==> src/rtl/dmem_arbiter.sv <==
// dmem_arbiter: shares the data-memory port between the core and a debug requester
module dmem_arbiter #(
  parameter int ADDR_W       = 32,
  parameter int DATA_W       = 32,
  parameter int STARVE_LIMIT = 8
) (
  input  logic              clk,
  input  logic              reset,
  input  logic              core_mem_read,
  input  logic              core_mem_write,
  input  logic [2:0]        core_funct3,
  input  logic [ADDR_W-1:0] core_addr,
  input  logic [DATA_W-1:0] core_wdata,
  output logic [DATA_W-1:0] core_rdata,
  output logic              core_stall,
  input  logic              dbg_halt,
  output logic              halted,
  input  logic              dbg_req_valid,
  output logic              dbg_req_ready,
  input  logic              dbg_req_we,
  input  logic [2:0]        dbg_req_funct3,
  input  logic [ADDR_W-1:0] dbg_req_addr,
  input  logic [DATA_W-1:0] dbg_req_wdata,
  output logic              dbg_resp_valid,
  output logic [DATA_W-1:0] dbg_resp_rdata,
  output logic              mem_read,
  output logic              mem_write,
  output logic [2:0]        mem_funct3,
  output logic [ADDR_W-1:0] mem_addr,
  output logic [DATA_W-1:0] mem_wdata,
  input  logic [DATA_W-1:0] mem_rdata
);
  localparam int CW = $clog2(STARVE_LIMIT) + 1;
  typedef enum logic [1:0] {CORE, STEAL, HALT} state_t;
  state_t state_q, state_d;
  logic [CW-1:0] cnt_q, cnt_d;
  logic resp_valid_q;
  logic [DATA_W-1:0] resp_rdata_q;
  logic core_busy, dbg_sel, accept, blocked;
  // port steering: debug owns the port in STEAL/HALT or whenever the core is idle
  always_comb begin
    core_busy     = core_mem_read | core_mem_write;
    dbg_sel       = (state_q != CORE) | ~core_busy;
    dbg_req_ready = ~reset & dbg_sel;
    accept        = dbg_req_valid & dbg_req_ready;
    blocked       = (state_q == CORE) & dbg_req_valid & core_busy;
    mem_read      = ~reset & (dbg_sel ? dbg_req_valid & ~dbg_req_we : core_mem_read);
    mem_write     = ~reset & (dbg_sel ? dbg_req_valid & dbg_req_we : core_mem_write);
    mem_funct3    = dbg_sel ? dbg_req_funct3 : core_funct3;
    mem_addr      = dbg_sel ? dbg_req_addr : core_addr;
    mem_wdata     = dbg_sel ? dbg_req_wdata : core_wdata;
  end
  // halt wins everywhere; a steal lasts one cycle since debug is always ready in it
  always_comb begin
    state_d = dbg_halt ? HALT
            : (state_q == CORE && blocked && cnt_q == CW'(STARVE_LIMIT - 1)) ? STEAL
            : CORE;
    cnt_d   = (state_d != state_q || !dbg_req_valid || accept) ? '0 : cnt_q + CW'(blocked);
  end
  // state, starvation counter and the one-cycle response pulse
  always_ff @(posedge clk) begin
    if (reset) begin
      state_q      <= CORE;
      cnt_q        <= '0;
      resp_valid_q <= 1'b0;
      resp_rdata_q <= '0;
    end else begin
      state_q      <= state_d;
      cnt_q        <= cnt_d;
      resp_valid_q <= accept;
      resp_rdata_q <= (accept & ~dbg_req_we) ? mem_rdata : '0;
    end
  end
  assign core_rdata     = mem_rdata;
  assign core_stall     = state_q != CORE;
  assign halted         = state_q == HALT;
  assign dbg_resp_valid = resp_valid_q;
  assign dbg_resp_rdata = resp_rdata_q;
endmodule

==> config.mk <==
export PLATFORM = ihp-sg13g2
export DESIGN_NAME = dmem_arbiter
export DESIGN_NICKNAME = d
export VERILOG_FILES = /design/src/rtl/dmem_arbiter.sv
export SDC_FILE = /design/constraint.sdc
export NUM_CORES = 1
export LEC_CHECK = 0
export BUFFER_PORTS_ARGS = -buffer_cell sg13g2_buf_2
export CORE_MARGIN = 20
export CORE_UTILIZATION = 40
export CTS_CLUSTER_DIAMETER = 60
export CTS_CLUSTER_SIZE = 8
export DETAILED_ROUTE_END_ITERATION = 10
export GPL_TIMING_DRIVEN = 0
export PLACE_DENSITY = 0.89
export SLEW_MARGIN = 20
export SYNTH_ARGS = -nofsm -noshare
export SYNTH_HDL_FRONTEND = slang
export SYNTH_SLANG_ARGS = --single-unit
==> constraint.sdc <==
create_clock -name clk -period 1.8 [get_ports clk]
set_input_delay 0.18 -clock clk [delete_from_list [all_inputs] [get_ports clk]]
set_output_delay 0.18 -clock clk [all_outputs]
set_load 0.05 [all_outputs]
==> results.yml, run 1 <==
drt:
  drtAntennaViolNets: 0
  wire_per_inst_um: 29.7
  viasPerCell: 4.66
  vias: 2878
  drt_wl_total_um: 18300
  drt_iter0_markers: 193
  drt_pass1_iterations: 4
  drc: 0
die:
  rows: 26
  taps: 0
  die_w_um: 145
  io_pins: 310
  fp.coreArea_sq_mm: 0.0102
  die_h_um: 145
  dieArea_sq_mm: 0.0209
  initial_core_util_pct: 42.7
timing:
  setup_violations: 0
  fin_worst_skew_ps: 2.21
  rsz0062_at_grt: "false"
  period_needed_ps: 1650
  hold_viol_final: 0
  drv_fanout: 0
  worstMarginPinSlew_ps: 263
  relSlewSlack_pct: 89.5
  post-route-period-util_pct: 91.4
  maxSlewViolCount: 0
  hold_slack_ps: 111
  fmax_mhz: 608
critical_path:
  cp_max_fo: 8
  required_ps: 1620
  rr_endpoint: "dbg_resp_rdata[21]"
  start_kind: "flop"
  r2r_start: "state_q[0]"
  critPathCaptureType: "output pin"
  r2r_cells: 7
  crit_arrival_ps: 1470
  r2r_setup_slack_ps: 670
  critical_path_class: "reg2out"
grt:
  first_global_vias: 2844
  grt.overflow.total: 0
  grt_pass1_wl_um: 25300
  grt_antenna_before_repair: 0
  grt_usage_pct: 11.4
  grt_max_degree: 9
yosys:
  postSynthAreaPerCell_sq_um: 17.7
  synth_warnings: 1
  synth_top_area_share_pct: 43.7
  netlist_top_cells_area: "dfrbpq_1, mux2_1, nor3_1"
  synth_flop_cell: "dfrbpq_1"
  netlist_instances: 247
  netlist_area_sq_mm: 0.00437
  synth-seq-cells: 39
  synth-seq-area-share_pct: 43.7
  ys_top_cells_by_count: "mux2_1, buf_1, dfrbpq_1"
  synth_cell_types: 23
  yosys.area.top_type: "dfrbpq_1"
  synth.most_common_cell: "mux2_1"
cells_and_area:
  final_cell_area_sq_mm: 0.00770
  final_nets: 791
  drive_above_1_share_pct: 55.4
  num_antenna_cells: 0
  syn2layout_area_growth_pct: 76.1
clocking:
  hold_buffers: 0
  root_buffer: "buf_4"
  path_clk_slew_ps: 40
  htree_levels: 3
  clk_latency_ps: 210
  cts_tree: "built"
  clk_path_buf_depth: 2
  cts_made_buffers: 9
  clock-sinks: 39
place:
  hpwl_um: 16900
  place_area_sq_mm: 0.00754
  io_buffers: 308
  gp_congestion: 0.707
power:
  max-vdd-ir-drop_uv: 2710
  p_per_area_mw_per_mm2: 312
  leakage_nw: 221
worst_hold_path:
  holdPathStages: 2
  hp-class: "in2reg"
  hold_end: "state_q[1]"
  min-delay-start: "reset"
flow_run:
  cap_violations: 0
run_status:
  outcome: "finished clean"
[cells by family after synthesis]
family / Yosys count / share of synthesized area, %
flops: 39 / 43.7
xor+xnor: 2 / 0.664
mux: 67 / 28.1
other cells: 1 / 0.166
compound gates: 4 / 0.913
simple gates: 52 / 10.5
buf+inv: 82 / 15.9
[worst max-delay path, cell delays in order, from the launching register on]
cell,delay [ps]
dfrbpq_1,190
nor2_2,130
inv_4,50
nor2_2,80
buf_8,90
buf_4,140
buf_16,90
buf_2,140
mux2_1,190
buf_2,150
[how the worst max path moves through the flow]
| stage | start | to | slack, ps | cells after the start |
|---|---|---|---|---|
| 6_report | state_q[0] | mem_wdata[20] | 150 | 9 |
| 5_1_grt | state_q[0] | mem_wdata[20] | 50 | 9 |
| 4_1_cts | state_q[0] | mem_wdata[26] | 2 | 9 |
| 3_5_place_dp | state_q[0] | mem_wdata[20] | -100 | 9 |
| 3_3_place_gp | state_q[0] | mem_wdata[26] | 500 | 7 |
| 2_1_floorplan | state_q[0] | mem_wdata[12] | 560 | 6 |
[power breakdown]
part | internal, mW | switching, mW
sequential | 1.19 | 0.00290
combinational | 0.341 | 0.505
clock | 0.185 | 0.182
[metal layers]
metal   GRT usage [%]  vias up  routed length (um)  share of wire, %
Metal5              0        -                   0                 0
Metal4              0        0                 507               2.8
Metal3           16.1       83                7330                40
Metal2           31.5     1287               10500                57
Metal1              -     1508                   -                 -
[sequential cells by signal (all words and copies together) (netlist names)]
| name | cells |
|---|---|
| dbg_resp_rdata | 32 |
| state_q | 2 |
| cnt_q | 4 |
| dbg_resp_valid | 1 |
[repair_timing]
action / CTS / global route
setup buffers: 1 / 0
gates resized for setup: 2 / 6
pin swaps: 1 / 0
endpoints found under the setup margin: 21 / 41
[metrics by stage]
step / setup WS [ps] / utilization [%] / setup TNS [ps] / power, mW / instances
finish: 154 / 75.2 / 0 / 2.40 / 617
detailed placement: -95.2 / 73.6 / -1090 / 2.04 / 606
CTS: 1.56 / 75.1 / 0 / 2.41 / 617
global placement: 497 / 72.7 / 0 / 2.02 / 593
global route: 46.2 / 75.2 / 0 / 2.47 / 617
floorplan: 559 / - / 0 / 1.73 / 285
[final cells by class]
| cell class | instances | area (sq um) |
|---|---|---|
| timing repair buffer | 322 | 2910 |
| fill | 469 | 2540 |
| sequential | 39 | 1910 |
| multi-input combinational | 125 | 1760 |
| buffer | 47 | 499 |
| tie | 39 | 283 |
| inverter | 35 | 196 |
| clock buffer | 9 | 131 |
| clock inverter | 1 | 5.44 |
[cells in the final DEF, fill, tap and decap left out, drive strengths merged, types with 2 or more instances in the layout]
cell type,instances
tiehi,39
nand2,4
o21ai,2
nor2b,2
buf,378
mux2,67
dfrbpq,39
inv,36
nor2,9
nor3,33
Power figures use the tool's default switching activity.
==> inputs of run 2 (changes only) <==
- clock period: 1.8 -> 1.9 ns (I/O delays scaled with it)
==> run 2 against run 1 <==
  * Sequential share of layout area about the same
  * Clock skew hardly changed
  * Die area unchanged
==> results.yml, run 2 (synthesized netlist as in run 1, its figures left out) <==
power:
  max-vdd-ir-drop_uv: 2560
  p_per_area_mw_per_mm2: 296
  power.internal_mw: 1.62
  swShare_pct: 28.8
  power_mw: 2.28
  leakage_nw: 221
  p_sw_mw: 0.656
  p_clk_share_pct: 15.3
  seqPwrFrac_pct: 49.5
  p_comb_share_pct: 35.2
drt:
  drc: 0
  wl_metal4_um: 367
  drt_iter0_markers: 177
  vias: 2880
  wl_metal3_um: 7360
  viasPerCell: 4.67
  drt_wl_total_um: 18400
  wire_per_inst_um: 29.8
  wl_metal2_um: 10700
  drt_pass1_iterations: 4
  drtAntennaViolNets: 0
critical_path:
  critical_path.slowest_cell: "mux2_1"
  start_kind: "flop"
  worst-path-buf-inv: 6
  critical_path_depth: 9
  required_ps: 1710
  r2r_cells: 7
  cp_cell_sequence: "nor2_2, inv_4, nor2_2, buf_8, buf_2, buf_16, buf_1, mux2_1, buf_2"
  critPathCaptureType: "output pin"
  slowest_delay_ps: 210
  cp_max_fo: 8
  critical_path_class: "reg2out"
  crit_arrival_ps: 1580
  cpLargestDelayFamily: "buffers and inverters"
die:
  initial_core_util_pct: 42.7
  io_pins: 310
  die_w_um: 145
  rows: 26
  taps: 0
  dieArea_sq_mm: 0.0209
  fp.coreArea_sq_mm: 0.0102
  die_h_um: 145
cells_and_area:
  final_cell_mix: "buf_2, mux2_1, buf_1"
  largest_reg_flops: 32
  final_nets: 791
  final_util_pct: 75.1
  final_cells: 617
  n_fill_cell: 470
  final_common_cell: "buf_2"
  drive_above_1_share_pct: 54.6
  syn2layout_area_growth_pct: 75.7
  num_antenna_cells: 0
grt:
  grt_max_degree: 9
  grt.overflow.total: 0
  grt_pass1_wl_um: 25300
  grt_usage_pct: 11.4
  first_global_vias: 2844
  grt_antenna_before_repair: 0
clocking:
  hold_buffers: 0
  clock-sinks: 39
  htree_levels: 3
  root_buffer: "buf_4"
  path_clk_slew_ps: 40
  clk_latency_ps: 210
  clk_path_buf_depth: 2
  cts_tree: "built"
  cts_made_buffers: 9
worst_hold_path:
  holdPathStages: 2
  hp-class: "in2reg"
run_status:
  outcome: "finished clean"
place:
  hpwl_um: 16900
  io_buffers: 308
  dp.cells: 606
  gp_congestion: 0.707
timing:
  fmax_mhz: 564
  period_needed_ps: 1770
  setup_violations: 0
  hold_slack_ps: 121
  post-route-period-util_pct: 93.3
  maxSlewViolCount: 0
  drv_fanout: 0
  fin_worst_skew_ps: 2.12
  relSlewSlack_pct: 89.5
  fin_tns_setup_ps: 0
  hold_viol_final: 0
  rsz0062_at_grt: "false"
  worstMarginPinSlew_ps: 263
flow_run:
  cap_violations: 0
[run 2: final cells by class]
cell class	instances	area, sq um	share of cell area, %
Timing Repair Buffer	322	2900	37.7
Sequential cell	39	1910	24.9
Multi-Input combinational cell	125	1760	22.9
Buffer	47	499	6.49
Tie cell	39	283	3.68
Inverter	35	196	2.55
Clock buffer	9	131	1.70
Clock inverter	1	5.44	0.0708
[run 2: path summary, 6_finish.rpt]
kind,to,slack [ps],from
max,mem_wdata[26],130,state_q[0]
min,state_q[1],120,reset
max reg2reg,dbg_resp_rdata[5],770,state_q[0]
min reg2reg,state_q[0],260,cnt_q[3]
[run 2: timing repair]
item                                    CTS  global route
hold endpoints to repair                  0             0
setup buffers                             1             0
pin swaps                                 1             0
resized for setup                         1             1
endpoints found under the setup margin   16             4
cloned                                    0             0
[run 2: through the flow]
stage                     instance area [sq um]  worst slack, ps
final                                      7680              128
after global routing                       7680             5.57
after CTS                                  7680             65.7
after detailed placement                   7540            -5.18
after global placement                     7440              587
after floorplan                            4650              649
[run 2: per-layer routing]
| layer | vias up | GRT usage, % | part of all wire, % |
|---|---|---|---|
| Metal5 | - | 0 | 0.022 |
| Metal4 | 2 | 0 | 2.0 |
| Metal3 | 55 | 16.1 | 40 |
| Metal2 | 1316 | 31.5 | 58 |
| Metal1 | 1507 | - | - |
[run 2: power by group through the flow]
stage	clock [mW]	combinational (mW)	sequential [mW]
floorplan	0	0.481	1.16
global placement	0	0.774	1.14
detailed placement	0	0.796	1.14
CTS	0.358	0.798	1.13
global route	0.383	0.833	1.13
finish	0.348	0.802	1.13
[run 2: worst register-to-register path, stage by stage, from the launching register on]
cell	delay [ps]
dfrbpq_1	190
nor2_2	130
inv_4	50
o21ai_1	90
buf_1	170
buf_1	140
buf_1	180
nor3_1	70
